File: src/rtl/ks_addsub_pipe_pkg.sv
// Shared types and helpers for the Kogge-Stone add/sub pipeline.
// Width legality, prefix depth and prefix-cell primitives live here.
package ks_addsub_pipe_pkg;

  function automatic bit legal_width(int w);
    return (w == 4) || (w == 8) || (w == 16) || (w == 32);
  endfunction

  function automatic int levels(int w);
    int n;
    n = 0;
    for (int i = 0; i < 32; i++) begin
      if ((1 << i) < w) n = i + 1;
    end
    return n;
  endfunction

  typedef struct packed {
    logic v1;
    logic v2;
    logic v3;
  } stage_valid_t;

  function automatic logic gray_cell(
    logic gh, logic ph, logic gl
  );
    return gh | (ph & gl);
  endfunction

  function automatic logic [1:0] black_cell(
    logic gh, logic ph, logic gl, logic pl
  );
    return {gh | (ph & gl), ph & pl};
  endfunction

endpackage

File: src/rtl/ks_addsub_pipe_if.sv
// Operand/result handshake bundle for ks_addsub_pipe.
// master drives operands and out_ready; slave is the pipeline.
interface ks_addsub_pipe_if #(
  parameter int WIDTH = 16
);
  logic             in_valid;
  logic             in_ready;
  logic [WIDTH-1:0] a;
  logic [WIDTH-1:0] b;
  logic             sub;
  logic             out_valid;
  logic             out_ready;
  logic [WIDTH-1:0] result;
  logic             cout;
  logic             ovf;
  logic             zero;

  modport master (
    output in_valid, a, b, sub, out_ready,
    input  in_ready, out_valid, result,
    input  cout, ovf, zero
  );

  modport slave (
    input  in_valid, a, b, sub, out_ready,
    output in_ready, out_valid, result,
    output cout, ovf, zero
  );
endinterface

File: src/rtl/ks_prefix_tree.sv
// Combinational Kogge-Stone prefix tree with carry-in folded at bit 0.
// gg[i] is the group generate of bits i..0 including the carry-in.
module ks_prefix_tree
  import ks_addsub_pipe_pkg::*;
#(
  parameter int WIDTH = 16
) (
  input  logic [WIDTH-1:0] p,
  input  logic [WIDTH-1:0] g,
  input  logic             cin,
  output logic [WIDTH-1:0] gg
);

  localparam int L = levels(WIDTH);

  logic [WIDTH-1:0] gk [0:L];
  logic [WIDTH-1:0] pk [0:L];

  // Bits below 2*span are fully resolved at each level, so they only
  // need a gray cell; bit 1 borrows the freshly folded bit 0 at level 1.
  always_comb begin
    gk[0] = g;
    pk[0] = p;
    for (int l = 1; l <= L; l++) begin
      gk[l] = gk[l-1];
      pk[l] = pk[l-1];
      for (int i = 0; i < WIDTH; i++) begin
        if (l == 1 && i == 0) begin
          gk[1][0] = gray_cell(g[0], p[0], cin);
        end else if (l == 1 && i == 1) begin
          gk[1][1] = gray_cell(g[1], p[1], gk[1][0]);
        end else if (i >= (1 << (l-1))) begin
          if (l > 1 && i < (2 << (l-1))) begin
            gk[l][i] = gray_cell(gk[l-1][i], pk[l-1][i],
                                 gk[l-1][i-(1 << (l-1))]);
          end else begin
            {gk[l][i], pk[l][i]} =
              black_cell(gk[l-1][i], pk[l-1][i],
                         gk[l-1][i-(1 << (l-1))],
                         pk[l-1][i-(1 << (l-1))]);
          end
        end
      end
    end
    gg = gk[L];
  end

endmodule

File: src/rtl/ks_addsub_pipe.sv
// Three-stage Kogge-Stone adder/subtractor with valid/ready flow control.
// S1: p/g + carry-in, S2: prefix generates, S3: result and flags.
module ks_addsub_pipe
  import ks_addsub_pipe_pkg::*;
#(
  parameter int WIDTH = 16
) (
  input logic            clk,
  input logic            rst,
  ks_addsub_pipe_if.slave bus
);

  if (!legal_width(WIDTH)) begin : g_bad_width
    $error("ks_addsub_pipe: WIDTH must be 4, 8, 16 or 32");
  end

  stage_valid_t v_q;
  logic ld1, ld2, ld3, acc;

  assign ld3 = !v_q.v3 || bus.out_ready;
  assign ld2 = !v_q.v2 || ld3;
  assign ld1 = !v_q.v1 || ld2;
  assign acc = bus.in_valid && ld1;

  assign bus.in_ready = ld1;

  logic [WIDTH-1:0] b_x, p_d, g_d;
  logic [WIDTH-1:0] p1_q, g1_q;
  logic             cin1_q;
  logic [WIDTH-1:0] gg_d;
  logic [WIDTH-1:0] p2_q, gg2_q;
  logic             cin2_q;

  assign b_x = bus.b ^ {WIDTH{bus.sub}};
  assign p_d = bus.a ^ b_x;
  assign g_d = bus.a & b_x;

  ks_prefix_tree #(
    .WIDTH (WIDTH)
  ) u_tree (
    .p   (p1_q),
    .g   (g1_q),
    .cin (cin1_q),
    .gg  (gg_d)
  );

  logic [WIDTH-1:0] res_d, res_q;
  logic             cout_d, ovf_d, zero_d;
  logic             cout_q, ovf_q, zero_q;

  assign res_d  = p2_q ^ {gg2_q[WIDTH-2:0], cin2_q};
  assign cout_d = gg2_q[WIDTH-1];
  assign ovf_d  = gg2_q[WIDTH-2] ^ gg2_q[WIDTH-1];
  assign zero_d = ~|res_d;

  always_ff @(posedge clk) begin
    if (rst) begin
      v_q <= '0;
    end else begin
      if (ld1) v_q.v1 <= acc;
      if (ld2) v_q.v2 <= v_q.v1;
      if (ld3) v_q.v3 <= v_q.v2;
    end
  end

  always_ff @(posedge clk) begin
    if (acc) begin
      p1_q   <= p_d;
      g1_q   <= g_d;
      cin1_q <= bus.sub;
    end
    if (ld2 && v_q.v1) begin
      p2_q   <= p1_q;
      gg2_q  <= gg_d;
      cin2_q <= cin1_q;
    end
  end

  always_ff @(posedge clk) begin
    if (rst) begin
      res_q  <= '0;
      cout_q <= 1'b0;
      ovf_q  <= 1'b0;
      zero_q <= 1'b0;
    end else if (ld3 && v_q.v2) begin
      res_q  <= res_d;
      cout_q <= cout_d;
      ovf_q  <= ovf_d;
      zero_q <= zero_d;
    end
  end

  assign bus.out_valid = v_q.v3;
  assign bus.result    = res_q;
  assign bus.cout      = cout_q;
  assign bus.ovf       = ovf_q;
  assign bus.zero      = zero_q;

endmodule

File: src/flat_wrapper.sv
// flat-port wrapper written by rule: the top's interface ports become plain ports
module ks_addsub_pipe_flat import ks_addsub_pipe_pkg::*;
#(
  parameter int WIDTH = 16
)
  (clk, rst, bus_in_valid, bus_a, bus_b, bus_sub, bus_out_ready, bus_in_ready, bus_out_valid, bus_result, bus_cout, bus_ovf, bus_zero);
  ks_addsub_pipe_if #(.WIDTH(WIDTH)) bus_i ();
  input logic clk;
  input logic rst;
  input wire logic [$bits(bus_i.in_valid)-1:0] bus_in_valid;
  input wire logic [$bits(bus_i.a)-1:0] bus_a;
  input wire logic [$bits(bus_i.b)-1:0] bus_b;
  input wire logic [$bits(bus_i.sub)-1:0] bus_sub;
  input wire logic [$bits(bus_i.out_ready)-1:0] bus_out_ready;
  output wire logic [$bits(bus_i.in_ready)-1:0] bus_in_ready;
  output wire logic [$bits(bus_i.out_valid)-1:0] bus_out_valid;
  output wire logic [$bits(bus_i.result)-1:0] bus_result;
  output wire logic [$bits(bus_i.cout)-1:0] bus_cout;
  output wire logic [$bits(bus_i.ovf)-1:0] bus_ovf;
  output wire logic [$bits(bus_i.zero)-1:0] bus_zero;
  assign bus_i.in_valid = bus_in_valid;
  assign bus_i.a = bus_a;
  assign bus_i.b = bus_b;
  assign bus_i.sub = bus_sub;
  assign bus_i.out_ready = bus_out_ready;
  assign bus_in_ready = bus_i.in_ready;
  assign bus_out_valid = bus_i.out_valid;
  assign bus_result = bus_i.result;
  assign bus_cout = bus_i.cout;
  assign bus_ovf = bus_i.ovf;
  assign bus_zero = bus_i.zero;
  ks_addsub_pipe #(.WIDTH(WIDTH)) u_core (.clk(clk), .rst(rst), .bus(bus_i));
endmodule
File: config.mk
export PLATFORM = asap7
export DESIGN_NAME = ks_addsub_pipe_flat
export DESIGN_NICKNAME = d
export VERILOG_FILES = /design/src/rtl/ks_addsub_pipe_pkg.sv /design/src/rtl/ks_addsub_pipe_if.sv /design/src/rtl/ks_prefix_tree.sv /design/src/rtl/ks_addsub_pipe.sv /design/src/flat_wrapper.sv
export SDC_FILE = /design/constraint.sdc
export NUM_CORES = 1
export LEC_CHECK = 0
export BUFFER_PORTS_ARGS = -buffer_cell BUFx2_ASAP7_75t_R
export CAP_MARGIN = 5
export CORE_AREA = 1 1 12 12.2
export CORNER = BC
export DETAILED_ROUTE_END_ITERATION = 7
export DIE_AREA = 0 0 13 13.2
export PLACE_DENSITY = 0.77
export SETUP_SLACK_MARGIN = 30.0
export SLEW_MARGIN = 20
export SYNTH_ARGS = -nofsm -noshare
export SYNTH_HDL_FRONTEND = slang
export SYNTH_HIERARCHICAL = 1
export SYNTH_MINIMUM_KEEP_SIZE = 0
export SYNTH_SLANG_ARGS = --single-unit
export TNS_END_PERCENT = 100
File: constraint.sdc
# times in ps, capacitances in fF
create_clock -name clk -period 170 [get_ports clk]
set_input_delay 8.5 -clock clk [delete_from_list [all_inputs] [get_ports clk]]
set_output_delay 8.5 -clock clk [all_outputs]
set_load 2 [all_outputs]
==> results of run 1 <==
## cells by family after synthesis
group | share of synthesized area (%)
xor gates and xnor gates | 12.5
and+or+nand+nor | 17.8
AOI/OAI and AO/OA | 20.9
DFF | 40.9
buffers and inverters | 7.90
## Yosys cell counts
cell,count
BUFx4f_ASAP7_75t_R,2
AND4x1_ASAP7_75t_R,4
OA211x2_ASAP7_75t_R,18
OR2x4_ASAP7_75t_R,1
OA21x2_ASAP7_75t_R,20
OR4x1_ASAP7_75t_R,2
AND2x4_ASAP7_75t_R,1
DFFHQNx1_ASAP7_75t_R,88
AOI21x1_ASAP7_75t_R,2
AND2x2_ASAP7_75t_R,30
AO211x2_ASAP7_75t_R,1
AO21x1_ASAP7_75t_R,60
NAND2x1_ASAP7_75t_R,34
BUFx6f_ASAP7_75t_R,6
BUFx2_ASAP7_75t_R,9
NOR2x1_ASAP7_75t_R,19
XNOR2x2_ASAP7_75t_R,20
OAI21x1_ASAP7_75t_R,2
AND3x1_ASAP7_75t_R,25
AND5x1_ASAP7_75t_R,2
INVx1_ASAP7_75t_R,59
BUFx3_ASAP7_75t_R,7
AO31x2_ASAP7_75t_R,1
AO22x1_ASAP7_75t_R,1
OA22x2_ASAP7_75t_R,1
AO21x2_ASAP7_75t_R,16
OR3x1_ASAP7_75t_R,3
AO221x2_ASAP7_75t_R,2
NOR3x1_ASAP7_75t_R,1
OR2x2_ASAP7_75t_R,2
AO221x1_ASAP7_75t_R,4
XOR2x2_ASAP7_75t_R,29
## through the flow
| stage | hold slack [ps] | std cells | power (W) |
|---|---|---|---|
| 2_1_floorplan | 3.23 | 472 | 0.00163 |
| 3_3_place_gp | 19.5 | 622 | 0.00172 |
| 3_5_place_dp | 19.3 | 622 | 0.00173 |
| 4_1_cts | 0.428 | 697 | 0.00250 |
| 5_1_grt | 0.270 | 709 | 0.00260 |
| 6_report | 1.55 | 709 | 0.00254 |
## registers in the layout, indices dropped and copies added, names as in the netlist
name and cells:
u_core/v_q 2, u_core/gg2_q 16, u_core/g1_q 16, u_core/cin1_q 1, u_core/p2_q 16, u_core/bus.cout 1
u_core/p1_q 16, u_core/bus.zero 1, u_core/cin2_q 1, u_core/bus.ovf 1, u_core/bus.out_valid 1, u_core/bus.result 16
## power groups by stage
| stage | registers, W | logic (W) | clock network (W) |
|---|---|---|---|
| floorplan | 0.00104 | 0.000587 | 0 |
| global placement | 0.00104 | 0.000684 | 0 |
| detailed placement | 0.00104 | 0.000690 | 0 |
| CTS | 0.00101 | 0.000770 | 0.000718 |
| global route | 0.00102 | 0.000841 | 0.000741 |
| finish | 0.00102 | 0.000811 | 0.000714 |
## critical path, cell delays in order, from the launching register on
cell and delay, ps:
DFFHQNx1_ASAP7_75t_R 40, INVx2_ASAP7_75t_R 12, AND4x1_ASAP7_75t_R 25, AO221x2_ASAP7_75t_R 25
OA22x2_ASAP7_75t_R 18, AO221x2_ASAP7_75t_R 23, AO21x1_ASAP7_75t_R 13
## repair_timing
item	in CTS	in global routing
hold buffers	39	0
setup buffers	15	5
setup endpoints to repair	85	87
hold endpoints to repair	21	0
gates resized for setup	35	31
pin swaps	35	13
cloned	5	7
## final timing paths
path	endpoint	startpoint
worst max-delay path	u_core/gg2_q[12]	u_core/p1_q[2]
worst min-delay path	u_core/g1_q[0]	bus_b[0]
worst max register to register	u_core/gg2_q[12]	u_core/p1_q[2]
worst min register to register	u_core/g1_q[15]	u_core/g1_q[15]
## area by class of cell
type | count | share of cell area, %
clock buffer | 16 | 3.38
multi-input combinational | 301 | 42.1
timing repair buffer | 163 | 17.6
tap | 82 | 2.87
sequential | 88 | 30.9
inverter | 59 | 3.17
## per-layer routing
metal	global-route usage, %	vias up	routed length (microns)
M1	-	1844	-
M2	17.9	2384	450
M3	16.2	194	585
M4	2.52	28	101
M5	2.36	0	26
M6	0	0	0
M7	0	-	0
==> results.md, run 1 <==
- Share of layout cells above drive strength 1: between 50 and 60%
- Mean number of vias per cell: about 6.3
- Part of the power in registers: between 40% and 50%
- Data arrival at the endpoint of the critical path: between 200 and 250 ps
- Final setup margin: 5.52 ps
- Remaining antenna violation count after routing: 0
- Placed Instance Area: 72.1 sq um
- Tot GR Track Use: under 10%
- R2R depth: 6
- Register cell area after layout: between 20 and 30 sq um
- Minimum clock period after layout: between 150 and 200 ps
- FILL cells: between 500 and 600
- Max IR drop VDD: around 16 mV
- Leading cell type in the layout, fill and taps excluded: BUFx2_ASAP7_75t_R
- Final weighted congestion in routability-driven placement: approximately 0.55
- Library cell with the largest summed area after synthesis: DFFHQNx1_ASAP7_75t_R
- Final routed wire length divided by cell count: roughly 1.6 microns
- Die span in x: between 10 and 15 microns
- DIE AREA: ~170 sq um
- Fraction of the core area covered by cells at the end of the flow: between 60% and 70%
- Max Buffers Root-to-Sink: 2
- Leading cell types by total area after synthesis: DFFHQNx1_ASAP7_75t_R 41%, AO21x1_ASAP7_75t_R 8.4%, XOR2x2_ASAP7_75t_R 7.4%, XNOR2x2_ASAP7_75t_R 5.1%, NAND2x1_ASAP7_75t_R 4.7%
- Core area: ~120 sq um
- Final number of max-transition violations: 0
- Remaining routing DRC violations: 0
- Remaining max-slew budget at the tightest pin: about three quarters
- Least-Margin Pin Slew: ~80 ps
- Register bit total from synthesis: slightly below 90
- Top cell type's share of synthesized area: between 40% and 50%
- Max FO, Critical Path: 5
- Most used cells in the layout excluding fill and tap cells: 97 x BUFx2_ASAP7_75t_R, 87 x DFFHQNx1_ASAP7_75t_R, 57 x AO21x1_ASAP7_75t_R
- Total gr overflow: 0
- Area of all placed cells without fillers: roughly 83 sq um
- Number of buffer cells added on primary ports: 57
- Sum of negative setup slack: 0 ps
- Worst clock skew: 2.83 ps
- Count of routing violations after the opening detailed-route iteration: 63
- Highest Clock Rate: just over 6000 MHz
- Syn avg cell area: approximately 0.13 sq um
- Routed via count: roughly 4.5k
- Switching power share of the total: a little over a quarter
- First-pass DRT Iterations: 4
- Sinks on the clock net: 88
- Number of global-route vias before repair: 4168
- Cell chosen for the clock root: BUFx4_ASAP7_75t_R
- Endpoints failing hold: 0
- Leakage component of the power: 58.3 nW
- Post-DP HPWL: approximately 790 microns
- Maxcap violations: 0
- TritonCTS clock tree: built
- Category of the worst setup path capture point: flip-flop
- Sequential element share of the synthesized area: just over 40%
- Unrepaired setup endpoints after global routing: true
- Clock input transition at the sequential cells of the worst setup and hold paths: a little under 20 ps
- Maximum number of pins on one net before global-route repair: 22
- Layout net count: ~660
- Multi-input gate area in the final layout: ~35 sq um
- Starting density of the core: between 50% and 60%
- Cell-internal power: 0.00187 W
- Final wirelength: 1.16 mm
- Power Density: 30500 nW/um^2
- CTS H-tree lvls: 3
- Worst R2R Setup Slack: between 5 and 6 ps
- Final setup violation count: 0
- Fraction of the cycle the final worst path needs: 96.8%
- Setup crit start kind: flip-flop
- Global-route wire length before repair: roughly 1.8 mm
- Number of library cell types mapped by synthesis: 32
- Antenna fix cells: 0
- Status: completed
- Ports placed on the boundary: 58
- Gate count of the mapped netlist: around 470
- Layout overhead on the synthesized area: 32.6%
- Synthesized cell area: 62.8 sq um
- Mapped Nets: 509
- Standard-cell row count: between 40 and 50
- Worst skew pair latency: about 47 ps
- Worst min-delay path category: in2reg
- Clk network pwr share: approximately 28%
- Number of cells traversed by the worst hold path: 4
- Crit Path Class: reg2reg
- Placement-stage worst setup slack: around 0.7 ps
- Total clock buffers created by CTS: 9
- Number of warning messages in the yosys log: 34
- Die height: between 10 and 15 microns
- Net Sw Power: around 0.00067 W
- WP data required: approximately 210 ps
- Part of the power in combinational logic: 31.9%
(Power assumes the default switching activity.)
==> inputs of run 2 (changes only) <==
--- a/config.mk
+++ b/config.mk
@@ -5,12 +5,13 @@
 export SDC_FILE = /design/constraint.sdc
 export NUM_CORES = 1
 export LEC_CHECK = 0
+export ABC_AREA = 1
 export BUFFER_PORTS_ARGS = -buffer_cell BUFx2_ASAP7_75t_R
 export CAP_MARGIN = 5
-export CORE_AREA = 1 1 12 12.2
+export CORE_AREA = 1 1 12.1 12.3
 export CORNER = BC
 export DETAILED_ROUTE_END_ITERATION = 7
-export DIE_AREA = 0 0 13 13.2
+export DIE_AREA = 0 0 13.1 13.3
 export PLACE_DENSITY = 0.77
 export SETUP_SLACK_MARGIN = 30.0
 export SLEW_MARGIN = 20
==> run 2 against run 1 <==
Global-route usage increased by 0.35 points; clock-buffer cell count fell by 5; worst hold slack gained 1.6 ps; fmax shrank 3.0%; via count rose by 1.3%; critical path depth is 1 lower; highest routed layer unchanged.
==> results.md, run 2 <==
- Fraction of synthesized cell area in xor and xnor cells: 8.28% (-4.2 points)
- Fraction of the core area covered by cells at the end of the flow: 69.6% (+0.98 points)
- TritonCTS clock tree: built
- Total clock buffers created by CTS: 9 (unchanged)
- Tot Pwr: 0.00232 W (-8.8%)
- Count of routing violations after the opening detailed-route iteration: 63 (unchanged)
- Tot GR Track Use: 8.35% (+0.35 points)
- Die height: 13.3 microns (+0.76%)
- Share of the synthesized area in compound gates (AO/OA/AOI/OAI): 27.1% (+6.2 points)
- Remaining antenna violation count after routing: 0 (unchanged)
- Post-synthesis adder-cell area fraction: 0% (unchanged)
- Layout overhead on the synthesized area: 33.3%
- Final wirelength: 1.15 mm (-1.4%)
- Worst skew pair latency: 49 ps (+2 ps)
- Ports placed on the boundary: 58 (unchanged)
- Most used cells in the layout excluding fill and tap cells: 125 x BUFx2_ASAP7_75t_R, 88 x DFFHQNx1_ASAP7_75t_R, 79 x INVx1_ASAP7_75t_R
- Remaining routing DRC violations: 0 (unchanged)
- Post-DP HPWL: 772 microns (-1.9%)
- Worst min-delay path category: in2reg
- Setup crit start kind: flip-flop
- Minimum clock period after layout: 170 ps (+5.17 ps)
- Max FO, Critical Path: 2 (-3)
- Most frequent cell after synthesis: INVx1_ASAP7_75t_R
- Async set-reset flop share out of synthesis: 0% (unchanged)
- Gate count of the mapped netlist: 508 (+7.6%)
- Core area: 123 sq um (+0.99%)
- Category of the worst setup path capture point: output port
- Maximum number of pins on one net before global-route repair: 19 (-14%)
- Leading cell type in the layout, fill and taps excluded: BUFx2_ASAP7_75t_R
- Endpoints failing hold: 0 (unchanged)
- Synthesized-area fraction occupied by and/or/nand/nor cells: 15.7% (-2.0 points)
- Unrepaired setup endpoints after global routing: true
- Register bit total from synthesis: 88 (unchanged)
- Synthesized cell area: 63.9 sq um (+1.9%)
- Least-Margin Pin Slew: 68.6 ps (-12.6 ps)
- Number of buffer cells added on primary ports: 57 (unchanged)
- R2R depth: 7 (+1)
- Cell chosen for the clock root: BUFx4_ASAP7_75t_R
- Maxcap violations: 0 (unchanged)
- Highest Clock Rate: 5890 MHz (-3.0%)
- Global-route wire length before repair: 1.92 mm (+5.8%)
- Final number of max-transition violations: 0 (unchanged)
- Clock input transition at the sequential cells of the worst setup and hold paths: 22 ps (+2 ps)
- Antenna fix cells: 0 (unchanged)
- Primary FF master, synth: DFFHQNx1_ASAP7_75t_R
- Sequential element share of the synthesized area: 40.1% (-0.76 points)
- Status: completed
- WP data required: 162 ps (-48 ps)
- Top cell type's share of synthesized area: 40.1% (-0.76 points)
- Worst clock skew: 3.38 ps (+0.554 ps)
- Number of library cell types mapped by synthesis: 23 (-28%)
- DIE AREA: 174 sq um (+1.5%)
- Number of warning messages in the yosys log: 34 (unchanged)
- Number of cells traversed by the worst hold path: 5 (+1)
- First-pass DRT Iterations: 3 (-1)
- Layout net count: 706 (+7.1%)
- Number of global-route vias before repair: 4403 (+5.6%)
- Data arrival at the endpoint of the critical path: 161 ps (-43 ps)
- Fraction of the cycle the final worst path needs: 99.8% (+3.0 points)
- Library cell with the largest summed area after synthesis: DFFHQNx1_ASAP7_75t_R
- Remaining max-slew budget at the tightest pin: 78.5% (+3.9 points)
- Final setup violation count: 0 (unchanged)
- Starting density of the core: 52.2% (+0.46 points)
- Mean number of vias per cell: 5.96 (-5.0%)
- Leading cell types by total area after synthesis: DFFHQNx1_ASAP7_75t_R 40%, OA21x2_ASAP7_75t_R 12%, NAND2x1_ASAP7_75t_R 8.9%, XOR2x2_ASAP7_75t_R 7.0%, INVx1_ASAP7_75t_R 6.2%
- Crit Path Class: reg2out
- Dominant combinational cell family by area after synthesis: compound AO/OA/AOI/OAI gates
- Sinks on the clock net: 88 (unchanged)
- Die span in x: 13.1 microns (+0.77%)
- Final weighted congestion in routability-driven placement: 0.545 (-0.29%)
- Total gr overflow: 0 (unchanged)
- Max IR drop VDD: 16.7 mV (+2.5%)
- Standard-cell row count: 41 (unchanged)
- Share of layout cells above drive strength 1: 54.3% (-3.6 points)
- Power Density: 27200 nW/um^2 (-11%)
- Syn avg cell area: 0.126 sq um (-5.3%)
- CTS H-tree lvls: 3 (unchanged)
- Mapped Nets: 545 (+7.1%)
- Final routed wire length divided by cell count: 1.52 microns (-7.5%)
- Worst R2R Setup Slack: 1 ps (-4 ps)
- Max Buffers Root-to-Sink: 2 (unchanged)
- Routed via count: 4507 (+1.3%)
- Most frequent cells after synthesis: 90 x INVx1_ASAP7_75t_R, 88 x DFFHQNx1_ASAP7_75t_R, 78 x OA21x2_ASAP7_75t_R
- Leakage component of the power: 55.7 nW (-4.4%)
[run 2: cell count changes in the layout (fill, tap and decap cells not counted), moves of 25 or more]
| cell | before | now |
|---|---|---|
| AO21x1_ASAP7_75t_R | 57 | 26 |
| BUFx3_ASAP7_75t_R | 39 | 10 |
| OA21x2_ASAP7_75t_R | 20 | 78 |
| BUFx2_ASAP7_75t_R | 97 | 125 |
| AOI21x1_ASAP7_75t_R | 2 | 27 |
| NAND2x2_ASAP7_75t_R | 20 | 46 |
| OAI21x1_ASAP7_75t_R | 2 | 32 |
[run 2: cell type report]
type | instances | area [sq um]
Timing Repair inverter | 2 | 0.175
Clock inverter | 5 | 0.744
Tap cell | 82 | 2.39
Clock buffer | 11 | 1.59
Sequential cell | 88 | 25.7
Fill cell | 576 | 37.3
Inverter | 93 | 4.40
Timing Repair Buffer | 166 | 15.0
Multi-Input combinational cell | 309 | 35.3
[run 2: final timing paths]
kind | from | end
min | bus_a[13] | u_core/p1_q[13]
max reg2reg | u_core/bus.out_valid | u_core/p2_q[10]
min reg2reg | u_core/gg2_q[15] | u_core/bus.cout
max | u_core/bus.out_valid | bus_in_ready
[run 2: what timing repair did]
item | CTS | global route
resized for setup | 84 | 5
setup buffers | 15 | 2
hold buffers | 70 | 0
pin swaps | 14 | 7
endpoints found under the hold margin | 42 | 0
gates cloned | 9 | 3
endpoints found under the setup margin | 86 | 84
[run 2: per-stage QoR]
stage                     instance area, sq um  TNS, ps  setup slack, ps  instances  hold slack [ps]
after global routing                      85.2    -37.0            -6.17        756             1.49
after CTS                                 84.6   -0.372           -0.372        751             1.92
final                                     85.2        0            0.346        756             3.19
after floorplan                           65.5        0           0.0496        508             12.1
after global placement                    71.2        0             6.30        641             25.8
after detailed placement                  71.2        0             4.28        641             26.1
[run 2: logic make-up (layout without fill, tap and decap cells)]
family	count (synthesis)	after routing
AOI/OAI and AO/OA	165	165
and+or+nand+nor	111	111
buffers and inverters	111	277
DFF	88	88
xor gates and xnor gates	33	33
[run 2: power by group]
part	total [W]	switching [W]	internal, W	leakage [nW]
Clock	0.000572	0.000302	0.000270	1.80
Combinational	0.000746	0.000355	0.000392	40.5
Sequential	0.00100	0.0000840	0.000916	13.4
[run 2: worst max-delay path, cell delays in order (launching register included)]
cell and delay (ps):
DFFHQNx1_ASAP7_75t_R 47, NOR2x2_ASAP7_75t_R 11, AND2x4_ASAP7_75t_R 17, NAND2x2_ASAP7_75t_R 10, BUFx6f_ASAP7_75t_R 14, BUFx6f_ASAP7_75t_R 11
[run 2: per-layer routing]
layer  wire length [microns]  up-vias  global-route usage (%)
M6                         0        0                       0
M1                         -     1915                       -
M2                       456     2392                    19.5
M4                        85       27                    2.48
M5                        32        0                    2.54
M7                         0        -                       0
M3                       575      173                    16.4
==> inputs of run 3 (changes only) <==
--- a/config.mk
+++ b/config.mk
@@ -8,11 +8,11 @@
 export ABC_AREA = 1
 export BUFFER_PORTS_ARGS = -buffer_cell BUFx2_ASAP7_75t_R
 export CAP_MARGIN = 5
-export CORE_AREA = 1 1 12.1 12.3
+export CORE_AREA = 1 1 11.8 12
 export CORNER = BC
 export DETAILED_ROUTE_END_ITERATION = 7
-export DIE_AREA = 0 0 13.1 13.3
-export PLACE_DENSITY = 0.77
+export DIE_AREA = 0 0 12.8 13
+export PLACE_DENSITY = 0.76
 export SETUP_SLACK_MARGIN = 30.0
 export SLEW_MARGIN = 20
 export SYNTH_ARGS = -nofsm -noshare
==> constraint.sdc (replaced) <==
# times in ps, capacitances in fF
create_clock -name clk -period 200 [get_ports clk]
set_input_delay 10 -clock clk [delete_from_list [all_inputs] [get_ports clk]]
set_output_delay 10 -clock clk [all_outputs]
set_load 1 [all_outputs]
==> run 3 against run 2 <==
Clock power shrank 13%; sequential share of layout area grew 2.8 points; highest routed layer unchanged; first-iteration DRC count shrank 32%; worst hold slack is essentially flat; clock skew shrank 0.51 ps.
==> results.md, run 3 (same netlist as run 2, synthesis figures left out) <==
- Wire length on M3: 499 microns (-13%)
- Layout overhead on the synthesized area: 22.1%
- Category of the worst setup path capture point: flip-flop
- Final wirelength: 1.03 mm (-10%)
- Maximum single-stage delay on the critical path: 47 ps (about the same)
- Sum of negative setup slack: 0 ps (unchanged)
- Routed M2 length: 417 microns (-8.6%)
- Multi-input gate area in the final layout: 32.7 sq um (-7.3%)
- Fraction of the cycle the final worst path needs: a little over four fifths
- Global-route wire length before repair: 1.75 mm (-9.2%)
- Final setup violation count: 0 (unchanged)
- Leakage component of the power: 46.9 nW (-16%)
- Ports placed on the boundary: 58 (unchanged)
- Final routed wire length divided by cell count: 1.41 microns (-7.0%)
- Maximum number of pins on one net before global-route repair: 26 (+7)
- Endpoints failing hold: 0 (unchanged)
- Most used cells in the layout excluding fill and tap cells: 128 x BUFx2_ASAP7_75t_R, 90 x INVx1_ASAP7_75t_R, 88 x DFFHQNx1_ASAP7_75t_R
- Count of routing violations after the opening detailed-route iteration: 43 (-32%)
- TritonCTS clock tree: built
- Share of layout cells above drive strength 1: 44.1% (-10 points)
- Remaining antenna violation count after routing: 0 (unchanged)
- Die span in x: 12.8 microns (-2.3%)
- Crit. Startpoint: u_core/bus.out_valid
- R2R depth: 7 (unchanged)
- Critical-path cell with the highest stage delay: DFFHQNx1_ASAP7_75t_R
- Number of buffer cells added on primary ports: 57 (unchanged)
- Remaining routing DRC violations: 0 (unchanged)
- Final weighted congestion in routability-driven placement: 0.502 (-7.9%)
- WP data required: 240 ps (+79 ps)
- First-pass DRT Iterations: 3 (unchanged)
- Status: completed
- Critical path destination: u_core/g1_q[11]
- Worst skew pair latency: 48 ps (about the same)
- Leading cell type in the layout, fill and taps excluded: BUFx2_ASAP7_75t_R
- Minimum clock period after layout: around 170 ps
- Tot Pwr: 0.00189 W (-18%)
- Max IR drop VDD: 10.4 mV (-38%)
- CTS H-tree lvls: 3 (unchanged)
- End of the worst register-to-register path: u_core/g1_q[11]
- Power Density: 24300 nW/um^2 (-11%)
- Mean number of vias per cell: 5.90 (-1.1%)
- DIE AREA: 166 sq um (-4.5%)
- Layout net count: 681 (-3.5%)
- Startpoint of the worst register-to-register path: u_core/bus.out_valid
- Total gr overflow: 0 (unchanged)
- Number of global-route vias before repair: 4142 (-5.9%)
- Data arrival at the endpoint of the critical path: 209 ps (+47 ps)
- Routed via count: 4299 (-4.6%)
- Standard-cell row count: 40 (-2.4%)
- Post-DP HPWL: 750 microns (-2.7%)
- Fraction of the core area covered by cells at the end of the flow: 67.3% (-2.3 points)
- Cell chosen for the clock root: BUFx4_ASAP7_75t_R
- Least-Margin Pin Slew: 65.2 ps (-3.46 ps)
- Placement-stage worst setup slack: 18.5 ps (+14.2 ps)
- Starting density of the core: 55.1% (+2.9 points)
- Placed Cells incl. Taps: 636 (-0.78%)
- Setup crit start kind: flip-flop
- Clock input transition at the sequential cells of the worst setup and hold paths: 19 ps (-2 ps)
- Worst R2R Setup Slack: 32 ps (+31 ps)
- Most used cell along the critical path: NAND2x2_ASAP7_75t_R
- Die height: 13 microns (-2.3%)
- Remaining max-slew budget at the tightest pin: 79.6% (+1.1 points)
- Final setup margin: 31.6 ps (+31.3 ps)
- Maxcap violations: 0 (unchanged)
- Worst clock skew: 2.88 ps (-0.507 ps)
- Core area: 116 sq um (-5.3%)
- Hold Startpoint: rst
- Final number of max-transition violations: 0 (unchanged)
- Tot GR Track Use: 7.96% (-0.39 points)
- Total clock buffers created by CTS: 9 (unchanged)
- M4 wire len: 77 microns (-9.4%)
- Worst min-delay path category: in2reg
- Antenna fix cells: 0 (unchanged)
- FILL cells: 612 (+6.3%)
- Crit Path Class: reg2reg
- Max FO, Critical Path: 16 (+14)
- Max Buffers Root-to-Sink: 2 (unchanged)
- Cell breakdown of the critical path: NOR2x2 -> AND2x4 -> NAND2x2 -> NAND2x2 -> BUFx3 -> INVx4 -> OA21x2
- Non-filler instance count after layout: 729 (-3.6%)
- Register cell area after layout: 25.7 sq um (unchanged)
- Highest Clock Rate: ~6000 MHz
- Unrepaired setup endpoints after global routing: true
- Sinks on the clock net: 88 (unchanged)
## run 3: cell types whose count changed in the layout (fill, tap and decap cells not counted), sizes merged
cell	change
BUF	-20
INV	-4
CKINVDC	-1
## run 3: layout make-up
cell class,instances,share of cell area [%]
Multi-Input combinational cell,309,41.9
Clock buffer,14,2.58
Inverter,93,5.34
Tap cell,80,2.99
Timing Repair Buffer,143,14.1
Clock inverter,2,0.224
Sequential cell,88,32.9
## run 3: worst max-delay path: cells and delay by family (launching register included)
kind,cells,cell delay (ps)
AO/OA/AOI/OAI,1,20
buffers and inverters,2,29
AND/OR/NAND/NOR,4,57
flip-flops,1,47
## run 3: timing repair
item / in CTS / in global routing
endpoints found under the hold margin: 42 / 0
hold buffers: 70 / 0
setup endpoints to repair: 32 / 33
setup buffers: 1 / 5
gates cloned: 0 / 1
resized for setup: 2 / 3
pin swaps: 1 / 4
## run 3: how the worst min path moves through the flow
stage	slack, ps	endpoint	cells past startpoint
floorplan	14	u_core/p1_q[0]	2
global placement	27	u_core/p1_q[6]	3
detailed placement	28	u_core/p1_q[6]	3
CTS	2	u_core/bus.zero	4
global route	1	u_core/bus.zero	4
finish	3	u_core/bus.zero	4
## run 3: metrics by stage
stage	hold slack, ps	instance area, sq um
2_1_floorplan	13.6	64.0
3_3_place_gp	27.2	70.0
3_5_place_dp	27.6	70.0
4_1_cts	1.96	77.4
5_1_grt	1.30	78.1
6_report	3.19	78.1
## run 3: report_power, final
group | total (W) | internal [W] | switching (W)
clock | 0.000497 | 0.000266 | 0.000231
sequential | 0.000831 | 0.000779 | 0.0000519
combinational | 0.000566 | 0.000291 | 0.000275
total | 0.00189 | 0.00134 | 0.000558
## run 3: per-layer routing
metal  vias up  share of wire, %  track usage (%)
M7           -                 0                0
M6           0                 0                0
M5           0               3.5             2.76
M4          33               7.5             2.66
M3         161                48             15.8
M2        2240                40             17.7
M1        1865                 -                -
